<file path="config.mk">
export PLATFORM = ihp-sg13g2
export DESIGN_NAME = modctl_seq_p_flat
export DESIGN_NICKNAME = d
export VERILOG_FILES = /design/src/rtl/modctl_seq_p_if.sv /design/src/rtl/modctl_seq_p.sv /design/src/flat_wrapper.sv
export SDC_FILE = /design/constraint.sdc
export NUM_CORES = 1
export LEC_CHECK = 0
export BUFFER_PORTS_ARGS = -buffer_cell sg13g2_buf_1
export CAP_MARGIN = 20
export CORE_AREA = 20 20 83 86
export DETAILED_ROUTE_END_ITERATION = 10
export DIE_AREA = 0 0 103 106
export PLACE_DENSITY = 0.64
export SYNTH_ARGS = -nofsm -noshare
export SYNTH_HDL_FRONTEND = slang
export SYNTH_SLANG_ARGS = --single-unit
</file>
<file path="constraint.sdc">
create_clock -name clk -period 1.6 [get_ports clk]
set_input_delay 0.32 -clock clk [delete_from_list [all_inputs] [get_ports clk]]
set_output_delay 0.32 -clock clk [all_outputs]
set_load 0.03 [all_outputs]
</file>
<file path="src/rtl/modctl_seq_p_if.sv">
// Command-side handshake between the command interface and the modular add/sub controller.
interface modctl_seq_p_if;
    logic       start;
    logic [1:0] op;
    logic       busy;
    logic       done;
    logic       result_rdy;
    logic       result_flag;

    modport master (output start, op, input busy, done, result_rdy, result_flag);
    modport slave  (input start, op, output busy, done, result_rdy, result_flag);
endinterface

</file>
<file path="src/rtl/modctl_seq_p.sv">
// Digit-serial controller for the modular add/sub/double datapath (A, B, P, S0, S1, carry DFF).
// Optional op_err pulse for the reserved opcode is enabled with `define MODCTL_OP_ERR_EN.
module modctl_seq_p #(
    parameter int NDIG = 16,
    parameter int CW   = 4
) (
    input  logic          clk,
    input  logic          rst,
    modctl_seq_p_if.slave cmd,
    input  logic          sign_a_b,
    input  logic          sign_a_b_p,
    output logic [CW-1:0] count,
    output logic          rega_we,
    output logic          regb_we,
    output logic          regp_we,
    output logic          regs0_we,
    output logic          regs1_we,
    output logic          dff1_we,
    output logic          rega_cyc,
    output logic          regb_cyc,
    output logic          regp_cyc,
    output logic          regs0_cyc,
    output logic          regs1_cyc,
    output logic          mux0_sel,
    output logic          mux1_sel,
    output logic          opb_sel,
    output logic          carry_sel,
    output logic          add_sub,
`ifdef MODCTL_OP_ERR_EN
    output logic          op_err,
`endif
    output logic          count_en
);

    typedef enum logic [2:0] {IDLE, P1_ADD, P1_SUB, P2_SUBP, P2_ADDP} state_t;

    localparam logic [CW-1:0] LAST = CW'(NDIG - 1);

    state_t     state;
    logic [1:0] mode;
    logic       done_r;
    logic       rdy_r;
    logic       flag_r;
    logic       active;
    logic       pass1;
    logic       pass2;
    logic       dbl;
    logic       last;

    assign active = (state != IDLE);
    assign pass1  = (state == P1_ADD) || (state == P1_SUB);
    assign pass2  = (state == P2_SUBP) || (state == P2_ADDP);
    assign dbl    = (mode == 2'b10);
    assign last   = (count == LAST);

    always_ff @(posedge clk) begin
        if (rst) begin
            state  <= IDLE;
            mode   <= 2'b00;
            count  <= '0;
            done_r <= 1'b0;
            rdy_r  <= 1'b0;
            flag_r <= 1'b0;
`ifdef MODCTL_OP_ERR_EN
            op_err <= 1'b0;
`endif
        end else begin
            done_r <= 1'b0;
`ifdef MODCTL_OP_ERR_EN
            op_err <= 1'b0;
`endif
            // Counter wraps at every pass boundary, so each new pass starts at digit 0
            if (active) count <= last ? '0 : count + CW'(1);
            else        count <= '0;

            case (state)
                IDLE: begin
                    if (cmd.start) begin
                        case (cmd.op)
                            2'b00, 2'b10: begin
                                state <= P1_ADD;
                                mode  <= cmd.op;
                                rdy_r <= 1'b0;
                            end
                            2'b01: begin
                                state <= P1_SUB;
                                mode  <= cmd.op;
                                rdy_r <= 1'b0;
                            end
                            default: begin
`ifdef MODCTL_OP_ERR_EN
                                op_err <= 1'b1;
`endif
                            end
                        endcase
                    end
                end
                P1_ADD: if (last) state <= P2_SUBP;
                P1_SUB: begin
                    if (last) begin
                        if (sign_a_b) begin
                            state <= P2_ADDP;
                        end else begin
                            // A-B did not borrow: S0 already holds the result
                            state  <= IDLE;
                            done_r <= 1'b1;
                            rdy_r  <= 1'b1;
                            flag_r <= 1'b0;
                        end
                    end
                end
                P2_SUBP: begin
                    if (last) begin
                        state  <= IDLE;
                        done_r <= 1'b1;
                        rdy_r  <= 1'b1;
                        flag_r <= ~sign_a_b_p;
                    end
                end
                P2_ADDP: begin
                    if (last) begin
                        state  <= IDLE;
                        done_r <= 1'b1;
                        rdy_r  <= 1'b1;
                        flag_r <= 1'b1;
                    end
                end
                default: state <= IDLE;
            endcase
        end
    end

    assign cmd.busy        = active;
    assign cmd.done        = done_r;
    assign cmd.result_rdy  = rdy_r;
    assign cmd.result_flag = flag_r;

    // In doubling the B register is frozen and A feeds both adder inputs
    assign rega_we   = pass1;
    assign rega_cyc  = pass1;
    assign regb_we   = pass1 && !dbl;
    assign regb_cyc  = pass1 && !dbl;
    assign opb_sel   = pass1 && dbl;
    assign regp_we   = pass2;
    assign regp_cyc  = pass2;
    assign regs1_we  = pass2;
    assign mux0_sel  = pass2;
    assign mux1_sel  = pass2;
    assign regs0_cyc = pass2;
    assign regs1_cyc = 1'b0;
    assign regs0_we  = active;
    assign count_en  = active;
    assign carry_sel = active && (count == '0);
    assign add_sub   = (state == P1_SUB) || (state == P2_SUBP);
    assign dff1_we   = (state == P1_ADD) && last;

endmodule
</file>
<file path="src/flat_wrapper.sv">
// flat-port wrapper written by rule: the top's interface ports become plain ports
module modctl_seq_p_flat 
#(
    parameter int NDIG = 16,
    parameter int CW   = 4
)
  (clk, rst, sign_a_b, sign_a_b_p, count, rega_we, regb_we, regp_we, regs0_we, regs1_we, dff1_we, rega_cyc, regb_cyc, regp_cyc, regs0_cyc, regs1_cyc, mux0_sel, mux1_sel, opb_sel, carry_sel, add_sub, count_en, cmd_start, cmd_op, cmd_busy, cmd_done, cmd_result_rdy, cmd_result_flag);
  modctl_seq_p_if cmd_i ();
  input  logic clk;
  input  logic rst;
  input  logic sign_a_b;
  input  logic sign_a_b_p;
  output logic [CW-1:0] count;
  output logic rega_we;
  output logic regb_we;
  output logic regp_we;
  output logic regs0_we;
  output logic regs1_we;
  output logic dff1_we;
  output logic rega_cyc;
  output logic regb_cyc;
  output logic regp_cyc;
  output logic regs0_cyc;
  output logic regs1_cyc;
  output logic mux0_sel;
  output logic mux1_sel;
  output logic opb_sel;
  output logic carry_sel;
  output logic add_sub;
  output logic count_en;
  input wire logic [$bits(cmd_i.start)-1:0] cmd_start;
  input wire logic [$bits(cmd_i.op)-1:0] cmd_op;
  output wire logic [$bits(cmd_i.busy)-1:0] cmd_busy;
  output wire logic [$bits(cmd_i.done)-1:0] cmd_done;
  output wire logic [$bits(cmd_i.result_rdy)-1:0] cmd_result_rdy;
  output wire logic [$bits(cmd_i.result_flag)-1:0] cmd_result_flag;
  assign cmd_i.start = cmd_start;
  assign cmd_i.op = cmd_op;
  assign cmd_busy = cmd_i.busy;
  assign cmd_done = cmd_i.done;
  assign cmd_result_rdy = cmd_i.result_rdy;
  assign cmd_result_flag = cmd_i.result_flag;
  modctl_seq_p #(.NDIG(NDIG), .CW(CW)) u_core (.clk(clk), .rst(rst), .cmd(cmd_i), .sign_a_b(sign_a_b), .sign_a_b_p(sign_a_b_p), .count(count), .rega_we(rega_we), .regb_we(regb_we), .regp_we(regp_we), .regs0_we(regs0_we), .regs1_we(regs1_we), .dff1_we(dff1_we), .rega_cyc(rega_cyc), .regb_cyc(regb_cyc), .regp_cyc(regp_cyc), .regs0_cyc(regs0_cyc), .regs1_cyc(regs1_cyc), .mux0_sel(mux0_sel), .mux1_sel(mux1_sel), .opb_sel(opb_sel), .carry_sel(carry_sel), .add_sub(add_sub), .count_en(count_en));
endmodule
</file>
<file path="ihp-sg13g2_excerpts/config.mk">
# Some lines of ihp-sg13g2/config.mk
# A value set with ?= is a default, which the design's own settings replace.
export DONT_USE_CELLS += \
sg13g2_lgcp_1 \
sg13g2_sighold \
sg13g2_slgcp_1 \
sg13g2_dfrbp_2
export IO_PLACER_V ?= Metal2
export IO_PLACER_H ?= Metal3
export CORE_MARGIN ?= 17.5
export PLACE_DENSITY ?= 0.65
export MIN_ROUTING_LAYER    ?= Metal2
export MAX_ROUTING_LAYER    ?= Metal5
</file>
<file path="ihp-sg13g2_excerpts/tech.lef">
# Some lines of ihp-sg13g2/lef/sg13g2_tech.lef
LAYER Metal2
  TYPE ROUTING ;
  DIRECTION VERTICAL ;
  PITCH 0.48 ;
  WIDTH 0.20 ;
END Metal2
LAYER Metal3
  TYPE ROUTING ;
  DIRECTION HORIZONTAL ;
  PITCH 0.42 ;
  WIDTH 0.20 ;
END Metal3
LAYER Metal4
  TYPE ROUTING ;
  DIRECTION VERTICAL ;
  PITCH 0.48 ;
  WIDTH 0.20 ;
END Metal4
LAYER Metal5
  TYPE ROUTING ;
  DIRECTION HORIZONTAL ;
  PITCH 0.42 ;
  WIDTH 0.20 ;
END Metal5
# Some lines of ihp-sg13g2/lef/sg13g2_stdcell.lef
SITE CoreSite
  CLASS CORE ;
  SIZE 0.48 BY 3.78 ;
END CoreSite
</file>
<file path="ihp-sg13g2_excerpts/setRC.tcl">
# Some lines of ihp-sg13g2/setRC.tcl
# Resistance in kohm and capacitance in pF, per um of wire. Final timing uses extracted values instead.
set_layer_rc -layer Metal2 -resistance 2.53519E-03 -capacitance 1.69121E-04
set_layer_rc -layer Metal3 -resistance 1.54329E-03 -capacitance 1.82832E-04
set_layer_rc -layer Metal4 -resistance 6.31424E-04 -capacitance 1.66454E-04
set_layer_rc -layer Metal5 -resistance 6.84051E-04 -capacitance 8.57431E-05
set_wire_rc -signal -resistance 2.07259E-03 -capacitance 1.73072E-04
set_wire_rc -clock -resistance 2.48603E-03 -capacitance 1.44812E-04
</file>
<file path="ihp-sg13g2_excerpts/cells.lib">
/* Parts of the Liberty data used for synthesis and timing (excerpt, values as in the source).
   Cells: for some kinds of gate, the type with the most total area after synthesis (run 1). Some
   cells of the worst setup path after synthesis (run 1) are included. Delay tables are given for
   some arcs of that path, cut to the rows and columns near its slews and loads. Where several
   tables fit an arc's edges, the slowest sets its delay; tables that set no delay on this path are
   left out. Everything else is left out. */
/* ihp-sg13g2/lib/sg13g2_stdcell_typ_1p20V_25C.lib */
library (sg13g2_stdcell_typ_1p20V_25C) {
  delay_model : table_lookup;
  capacitive_load_unit (1,pf);
  leakage_power_unit : "1pW";
  time_unit : "1ns";
  voltage_unit : "1V";
  nom_temperature : 25;
  nom_voltage : 1.2;
  operating_conditions (sg13g2_stdcell_typ_1p20V_25C) {
    process : 1;
    temperature : 25;
    voltage : 1.2;
  }
  lu_table_template (TIMING_DELAY_7x7ds1) {
    variable_1 : input_net_transition;
    variable_2 : total_output_net_capacitance;
  }
  cell (sg13g2_a22oi_1) {
    area : 10.8486;
    pin (Y) {
      direction : "output";
      function : "!((A1*A2)+(B1*B2))";
      timing () {
        related_pin : "B1";
        timing_sense : negative_unate;
        timing_type : combinational;
        when : "(A1 * !A2)";
        cell_fall (TIMING_DELAY_7x7ds1) {
          index_1 ("0.3294, 0.6408");
          index_2 ("0.001, 0.0234, 0.039");
          values ( \
            "0.101953, 0.253105, 0.329126", \
            "0.129183, 0.333669, 0.427206" \
          );
        }
      }
    }
    pin (A1) {
      direction : "input";
      capacitance : 0.00310361;
    }
    pin (A2) {
      direction : "input";
      capacitance : 0.00309569;
    }
    pin (B1) {
      direction : "input";
      capacitance : 0.00303787;
    }
    pin (B2) {
      direction : "input";
      capacitance : 0.00301539;
    }
  }
  cell (sg13g2_and2_1) {
    area : 9.072;
    cell_leakage_power : 137.61;
    pin (X) {
      direction : "output";
      function : "(A*B)";
    }
    pin (A) {
      direction : "input";
      capacitance : 0.00254256;
    }
    pin (B) {
      direction : "input";
      capacitance : 0.00253612;
    }
  }
  cell (sg13g2_buf_1) {
    area : 7.2576;
    cell_leakage_power : 110.317;
    pin (X) {
      direction : "output";
      function : "A";
      timing () {
        related_pin : "A";
        timing_sense : positive_unate;
        timing_type : combinational;
        cell_rise (TIMING_DELAY_7x7ds1) {
          index_1 ("0.0966, 0.174, 0.3294");
          index_2 ("0.0234, 0.039, 0.0648");
          values ( \
            "0.149228, 0.192875, 0.26469", \
            "0.170779, 0.214343, 0.286279", \
            "0.202704, 0.246186, 0.317797" \
          );
        }
      }
    }
    pin (A) {
      direction : "input";
      capacitance : 0.00226339;
    }
  }
  cell (sg13g2_buf_2) {
    area : 9.072;
    pin (X) {
      direction : "output";
      function : "A";
      timing () {
        related_pin : "A";
        timing_sense : positive_unate;
        timing_type : combinational;
        cell_rise (TIMING_DELAY_7x7ds1) {
          index_1 ("0.0186, 0.0966");
          index_2 ("0.001, 0.0468");
          values ( \
            "0.0560683, 0.126202", \
            "0.0935084, 0.164723" \
          );
        }
      }
    }
    pin (A) {
      direction : "input";
      capacitance : 0.00261926;
    }
  }
  cell (sg13g2_dfrbpq_1) {
    area : 48.9888;
    cell_leakage_power : 510.516;
    pin (Q) {
      direction : "output";
      function : "IQ";
      timing () {
        related_pin : "CLK";
        timing_sense : non_unate;
        timing_type : rising_edge;
        cell_rise (TIMING_DELAY_7x7ds1) {
          index_1 ("0.0186, 0.0966, 0.174");
          index_2 ("0.001, 0.0234");
          values ( \
            "0.156312, 0.221556", \
            "0.193883, 0.259702", \
            "0.219552, 0.28525" \
          );
        }
      }
    }
    pin (CLK) {
      direction : "input";
      capacitance : 0.00276968;
    }
    pin (D) {
      direction : "input";
      capacitance : 0.00141962;
    }
    pin (RESET_B) {
      direction : "input";
      capacitance : 0.00508666;
    }
    ff (IQ,IQN) {
      clear : "RESET_B'";
      clocked_on : "CLK";
      next_state : "D";
    }
  }
  cell (sg13g2_inv_1) {
    area : 5.4432;
    pin (Y) {
      direction : "output";
      function : "!(A)";
      timing () {
        related_pin : "A";
        timing_sense : negative_unate;
        timing_type : combinational;
        cell_rise (TIMING_DELAY_7x7ds1) {
          index_1 ("0.0186, 0.0966, 0.174");
          index_2 ("0.0234, 0.039, 0.0648");
          values ( \
            "0.0848969, 0.128137, 0.199515", \
            "0.127379, 0.172342, 0.243951", \
            "0.16103, 0.211237, 0.285953" \
          );
        }
      }
    }
    pin (A) {
      direction : "input";
      capacitance : 0.00286745;
    }
  }
  cell (sg13g2_mux2_1) {
    area : 18.144;
    cell_leakage_power : 246.339;
    pin (X) {
      direction : "output";
      function : "(!S*A0)+(S*A1)";
    }
    pin (A0) {
      direction : "input";
      capacitance : 0.00278055;
    }
    pin (A1) {
      direction : "input";
      capacitance : 0.00288461;
    }
    pin (S) {
      direction : "input";
      capacitance : 0.00505031;
    }
  }
  cell (sg13g2_nor2b_1) {
    area : 9.072;
    pin (Y) {
      direction : "output";
      function : "!(A+!B_N)";
      timing () {
        related_pin : "B_N";
        timing_sense : positive_unate;
        timing_type : combinational;
        cell_rise (TIMING_DELAY_7x7ds1) {
          index_1 ("0.0186, 0.0966");
          index_2 ("0.001, 0.0234, 0.039");
          values ( \
            "0.0718906, 0.203199, 0.292994", \
            "0.105429, 0.236985, 0.327056" \
          );
        }
      }
    }
    pin (A) {
      direction : "input";
      capacitance : 0.00292348;
    }
    pin (B_N) {
      direction : "input";
      capacitance : 0.00226593;
    }
  }
  cell (sg13g2_nor3_1) {
    area : 9.072;
    cell_leakage_power : 95.0841;
    pin (Y) {
      direction : "output";
      function : "!(A+B+C)";
    }
    pin (A) {
      direction : "input";
      capacitance : 0.00301098;
    }
    pin (B) {
      direction : "input";
      capacitance : 0.00302226;
    }
    pin (C) {
      direction : "input";
      capacitance : 0.00289876;
    }
  }
}
</file>
Use of the excerpt's cells after synthesis (run 1)

Instances and area:

| cell             | number | total area (sq um) |
|---|---|---|
| dfrbpq_1         | 12     | 587.9 |
| buf_1            | 12     | 87.1 |
| and2_1           | 8      | 72.6 |
| mux2_1           | 4      | 72.6 |
| nor3_1           | 6      | 54.4 |
| nor2b_1          | 3      | 27.2 |
| inv_1            | 4      | 21.8 |
| a22oi_1          | 2      | 21.7 |
| buf_2            | 1      | 9.1 |
| other types (20) | 41     | 453.6 |
| all cells        | 93     | 1407.9 |

Slew, load and delay along the worst setup path after synthesis (run 1)

No wires, ideal clock.

Path type: flip-flop to output port
Launch clock arrival: 0.0000 ns

Arc by arc:

| cell     | arc      | edge in and out | input slew (ns) | load capacitance (pF) | arc delay (ns) |
|---|---|---|---|---|---|
| dfrbpq_1 | CLK to Q | rise to rise    | 0.0000          | 0.0114                | 0.1776 |
| buf_2    | A to X   | rise to rise    | 0.0572          | 0.0311                | 0.1210 |
| nor2b_1  | B_N to Y | rise to rise    | 0.0742          | 0.0388                | 0.3164 |
| a22oi_1  | B1 to Y  | rise to fall    | 0.3319          | 0.0028                | 0.1145 |
| inv_1    | A to Y   | fall to rise    | 0.0870          | 0.0415                | 0.1737 |
| buf_1    | A to X   | rise to rise    | 0.1771          | 0.0300                | 0.1898 |

Arrival: 1.0930 ns
Required time: 1.2800 ns
Setup slack: 0.1870 ns

==> summary.md, run 1 <==
| Metric | Value |
|---|---|
| Largest net degree at the start of global routing | 9 |
| Synth Instances | 93 |
| Slew Viols, Final | 0 |
| Ports | 32 |
| H-tree levels | 1 |
| CTS root buf | buf_2 |
| Congestion Overflow GR | 0 |
| Dominant cells by area after synthesis | dfrbpq_1, buf_1, and2_1 |
| Post-DP HPWL | 2500 microns |
| First-pass GRT wire length | 4392 microns |
| Via count | 677 |
| Routed WL per cell | 22.56 microns |
| Crit-path max FO | 8 |
| Initial DRT Pass Iterations | 4 |
| Setup TNS | 0 ns |
| Synth top area share | 41.75% |
| Die Height | 106 microns |
| Crit path required time | 1.28 ns |
| ANT cells | 0 |
| Share of layout cells above drive strength 1 | 3.937% |
| Setup ws final | 0.2268 ns |
| Yosys Warn Count | 1 |
| Max-slew headroom | 90.86% |
| Seq/Total Area, Yosys | 41.75% |
| Post-DP Area | 1593 sq um |
| Highest clock rate | 728.2 MHz |
| Final wirelength | 2865 microns |
| Final Hold Violating Endpoints | 0 |
| Die X-Extent | 103 microns |
| Post-CTS sizing | 0 |
| Mapped cell area | 1408 sq um |
| Gr usage total | 3.766% |
| Initial Utilization | 37.31% |
| Min cycle time layout | 1.373 ns |
| Hold Path Class | reg2reg |
| Fin crit share | 85.82% |
| Initial antenna violation count | 0 |
| CP Depth | 3 |
| Die footprint | 10920 sq um |
| Netlist cell types | 29 |
| CP Class | reg2out |
| Commonest cells post-synth | buf_1, dfrbpq_1, and2_1 |
| Fin area | 1620 sq um |
| Critical path cell sequence | nand4_1 -> nor4_1 -> buf_1 |
| Metal3 WL | 1220 microns |
| DP Worst Slack | 0.4283 ns |
| Clock tree sinks | 12 |
| Metal4 wire len | 50 microns |
| LEAKAGE | 136.3 nW |
| P per Cell Area | 544.7 nW/um^2 |
| Yosys top cell by area | dfrbpq_1 |
| Worst-Margin Slew | 0.2291 ns |
| Core Footprint | 3774 sq um |
| IO buf count | 30 |
| Clock Skews | 0.001708 ns |
| Final nets | 136 |
| Crit path largest cell delay | 0.27 ns |
| CP Buf/Inv Count | 1 |
| Site row count | 16 |
| Fin util | 42.93% |
| Crit. End Element | output port |
| Slowest stage cell, crit path | dfrbpq_1 |
| Initial drt markers | 62 |
| CTS max path bufs | 2 |
| Prevailing post-synth register cell | dfrbpq_1 |
| Critical path's top delay family | simple AND/OR/NAND/NOR gates |
| Status | complete, no violations |
| Routed Antenna Nets | 0 |
| Hold-critical path depth | 2 |
| CTS clk-pin slew, worst paths | 0.07 ns |
| Worst reg2reg setup slack | 0.53 ns |
| Global placement routability congestion | 0.5119 |
| Unrepaired setup endpoints after global routing | no |
| Startpoint types | flop |
| Final setup viols | 0 |
| Tap cells | 0 |
| Max-fanout violation count | 0 |
| Worst-Skew Late Latency | 0.17 ns |
| FF-to-FF path depth | 5 |
| Total CTS buffers | 3 |
| Mean area per synthesized cell | 15.14 sq um |
| Max-cap check violation count | 0 |
| Drt drc | 0 |
| Number of global-route vias before repair | 683 |
| VDD IR max | 0.002509 V |
| Area growth from synthesis to layout | 15.08% |
| Post-CTS setup buffers | 0 |
| #FFs+latches synth | 12 |
| Metal2 WL | 1594 microns |
| Via/cell ratio | 5.331 |
| CTS tree | done |
| Worst endpoint data arrival time | 1.05 ns |
| Post-CTS Hold Fix Bufs | 0 |
## layer usage
metal	GRT usage (%)	vias to the layer above	share of wire [%]
Metal1	-	374	-
Metal2	10.11	291	56
Metal3	5.629	12	43
Metal4	0	0	1.7
Metal5	0	-	0
## stage by stage
step	hold slack [ns]	std cells	power, mW
global placement	0.3317	124	0.7934
global route	0.3757	127	0.9250
CTS	0.3537	127	0.8930
finish	0.3482	127	0.8825
floorplan	0.3579	104	0.7432
detailed placement	0.3219	124	0.7979
## cells in the final DEF (no fill, tap or decap), types with 4 or more instances in the layout
master and count:
and2_1 8, buf_1 34, dfrbpq_1 12, inv_1 4
mux2_1 4, nand2_1 4, nand2b_1 4, nand3_1 4
nor3_1 6, o21ai_1 4, tiehi 12
## cell families (layout without fill, tap and decap cells)
family | after synthesis | count (layout) | synth area share (%)
AOI/OAI and AO/OA | 12 | 12 | 9.016
xor gates and xnor gates | 4 | 4 | 4.124
buffers and inverters | 19 | 42 | 12.11
DFF | 12 | 12 | 41.75
muxes | 4 | 4 | 5.155
other | 2 | 13 | 1.031
and+or+nand+nor | 40 | 40 | 26.81
## layout make-up
class / count / area (sq um)
tie: 13 / 94.35
sequential: 12 / 587.9
timing repair buffer: 34 / 246.8
clock buffer: 3 / 27.22
fill: 254 / 2154
inverter: 5 / 29.03
multi-input combinational: 60 / 635.0
## path summary, 6_finish.rpt
check	start	end
max	u_core.count[0]	dff1_we
min	u_core.cmd.result_rdy	u_core.cmd.result_rdy
min reg2reg	u_core.cmd.result_rdy	u_core.cmd.result_rdy
max reg2reg	u_core.state[0]	u_core.cmd.result_flag
## power breakdown
part	internal, mW	switching, mW
Clock	0.0376	0.0598
Combinational	0.0993	0.221
Sequential	0.442	0.0228
Total	0.579	0.304
## state kept, by name, indices dropped and copies added (netlist names)
register and cells:
u_core.count 4, u_core.state 3, u_core.mode 2, u_core.cmd.done 1, u_core.cmd.result_flag 1, u_core.cmd.result_rdy 1
## tightest hold or removal path: stages, from the launching register on
cell and delay, ns:
dfrbpq_1 0.21, nand2b_1 0.04, a221oi_1 0.07
Power figures use the tool's default switching activity.
==> inputs of run 2 (changes only) <==
==> constraint.sdc (replaced) <==
create_clock -name clk -period 1.8 [get_ports clk]
set_input_delay 0.36 -clock clk [delete_from_list [all_inputs] [get_ports clk]]
set_output_delay 0.36 -clock clk [all_outputs]
set_load 0.03 [all_outputs]
==> run 2 against run 1 <==
Register-to-register slack improved by 0.05 ns. Clock skew fell by 0.0012 ns. Non-clock buffer count rose by 1. Cell count rose by 0.79%. Sequential cell count did not move. Global-route usage rose by 0.23 points. Sequential power fell by 11%. Largest cell class unchanged. Largest power group unchanged.
==> summary.md, run 2 (synthesized netlist as in run 1, its figures left out) <==
| Metric | Value |
|---|---|
| Share of layout cells above drive strength 1 | 3.906% (-0.031 points) |
| Worst-Skew Late Latency | 0.17 ns (about the same) |
| Biggest regs | u_core.count (4), u_core.state (3), u_core.mode (2) |
| Max reg flops | 4 (unchanged) |
| Die Height | 106 microns (unchanged) |
| Metal3 WL | 1205 microns (-1.2%) |
| Highest clock rate | 676.5 MHz |
| Final Hold Violating Endpoints | 0 (unchanged) |
| Tap cells | 0 (unchanged) |
| Status | complete, no violations |
| CTS root buf | buf_2 |
| Metal2 WL | 1594 microns (unchanged) |
| Hold Path Class | reg2reg |
| CTS max path bufs | 2 (unchanged) |
| Min cycle time layout | 1.478 ns |
| Core Footprint | 3774 sq um (unchanged) |
| Post-CTS setup buffers | 0 (unchanged) |
| Max-fanout violation count | 0 (unchanged) |
| Post-DP HPWL | 2404 microns (-3.8%) |
| Multi-input logic area | 635.0 sq um (unchanged) |
| Routed WL per cell | 22.43 microns (-0.57%) |
| CTS tree | done |
| First-pass GRT wire length | 4737 microns (+7.9%) |
| ANT cells | 0 (unchanged) |
| Global placement routability congestion | 0.5169 (+0.98%) |
| Hold-critical path depth | 1 (-1) |
| Initial drt markers | 53 (-15%) |
| VDD IR max | 0.002113 V (-16%) |
| Unrepaired setup endpoints after global routing | no |
| Slew Viols, Final | 0 (unchanged) |
| DP Worst Slack | 0.5222 ns (+0.09389 ns) |
| CTS clk-pin slew, worst paths | 0.07 ns (about the same) |
| Crit path required time | 1.44 ns (+0.16 ns) |
| Routed Antenna Nets | 0 (unchanged) |
| Congestion Overflow GR | 0 (unchanged) |
| CP Class | reg2out |
| Post-DP Area | 1600 sq um (+0.46%) |
| Startpoint types | flop |
| Total CTS buffers | 3 (unchanged) |
| Worst-Margin Slew | 0.2481 ns (+0.01900 ns) |
| IO buf count | 30 (unchanged) |
| Site row count | 16 (unchanged) |
| Initial DRT Pass Iterations | 4 (unchanged) |
| Fillers | 254 (unchanged) |
| Crit-path max FO | 8 (unchanged) |
| Final wirelength | 2871 microns (+0.21%) |
| Number of global-route vias before repair | 734 (+7.5%) |
| Max-slew headroom | 90.11% (-0.76 points) |
| Die X-Extent | 103 microns (unchanged) |
| Setup TNS | 0 ns (unchanged) |
| Initial antenna violation count | 0 (unchanged) |
| H-tree levels | 1 (unchanged) |
| Largest net degree at the start of global routing | 9 (unchanged) |
| Fin crit share | 82.12% |
| Initial Utilization | 37.31% (unchanged) |
| Metal4 wire len | 70 microns (+40%) |
| Area growth from synthesis to layout | 15.59% |
| Clock Skews | 0.0004961 ns (-0.001212 ns) |
| DP Cell Count | 125 (+0.81%) |
| LEAKAGE | 135.6 nW (-0.50%) |
| Setup ws final | 0.3218 ns (+0.09498 ns) |
| Clock tree sinks | 12 (unchanged) |
| Via/cell ratio | 5.281 (-0.93%) |
| Via count | 676 (-0.15%) |
| Largest register by flop count | u_core.count |
| Sequential cell area | 587.9 sq um (unchanged) |
| Fin util | 43.13% (+0.19 points) |
| Post-CTS Hold Fix Bufs | 0 (unchanged) |
| Fin area | 1628 sq um (+0.45%) |
| FF-to-FF path depth | 5 (unchanged) |
| Commonest non-fill, non-tap cell in the layout | buf_1 |
| Final nets | 137 (+0.74%) |
| P per Cell Area | 483.3 nW/um^2 (-11%) |
| Post-CTS sizing | 0 (unchanged) |
| Gr usage total | 3.998% (+0.23 points) |
| Post-Layout Cell Count | 128 (+0.79%) |
| DR top layer | Metal4 |
| Drt drc | 0 (unchanged) |
| Worst endpoint data arrival time | 1.12 ns (+0.07 ns) |
| Ports | 32 (unchanged) |
| Final setup viols | 0 (unchanged) |
| Die footprint | 10920 sq um (unchanged) |
| Max-cap check violation count | 0 (unchanged) |
| Most frequent cells in the layout | buf_1, dfrbpq_1, tiehi |
| Crit. End Element | output port |
## run 2: changes by cell type in the layout (fill, tap and decap cells not counted)
cell,delta
buf_1,+1
## run 2: worst max-delay path, cell delays in order, from the launching register on
cell	delay (ns)
dfrbpq_1	0.25
buf_1	0.14
nor3_2	0.24
inv_2	0.10
and2_1	0.09
buf_1	0.13
## run 2: power by group
group          internal [mW]  total (mW)  switching [mW]
clock network         0.0335      0.0886          0.0550
logic                 0.0883       0.285           0.197
registers              0.392       0.413          0.0206
total                  0.514       0.787           0.272
## run 2: final timing paths
kind                   startpoint         endpoint  slack, ns
setup / recovery  u_core.state[1]        carry_sel       0.32
hold / removal    u_core.state[0]  u_core.state[2]       0.35
setup reg to reg  u_core.state[1]  u_core.state[1]       0.58
hold reg to reg   u_core.state[0]  u_core.state[2]       0.35
## run 2: layer usage
layer | GRT usage, % | vias to the layer above
Metal1 | - | 374
Metal2 | 10.80 | 288
Metal3 | 5.826 | 14
Metal4 | 0.1379 | 0
Metal5 | 0 | -
## run 2: through the flow
stage	power, mW	hold slack [ns]
floorplan	0.6606	0.3579
global placement	0.7037	0.3238
detailed placement	0.7085	0.3280
CTS	0.7958	0.3530
global route	0.8294	0.3784
finish	0.7865	0.3455
## run 2: area by class of cell
type / count / area share, %
Inverter: 5 / 1.784
Clock buffer: 3 / 1.672
Timing Repair Buffer: 35 / 15.61
Multi-Input combinational cell: 60 / 39.02
Tie cell: 13 / 5.797
Sequential cell: 12 / 36.12
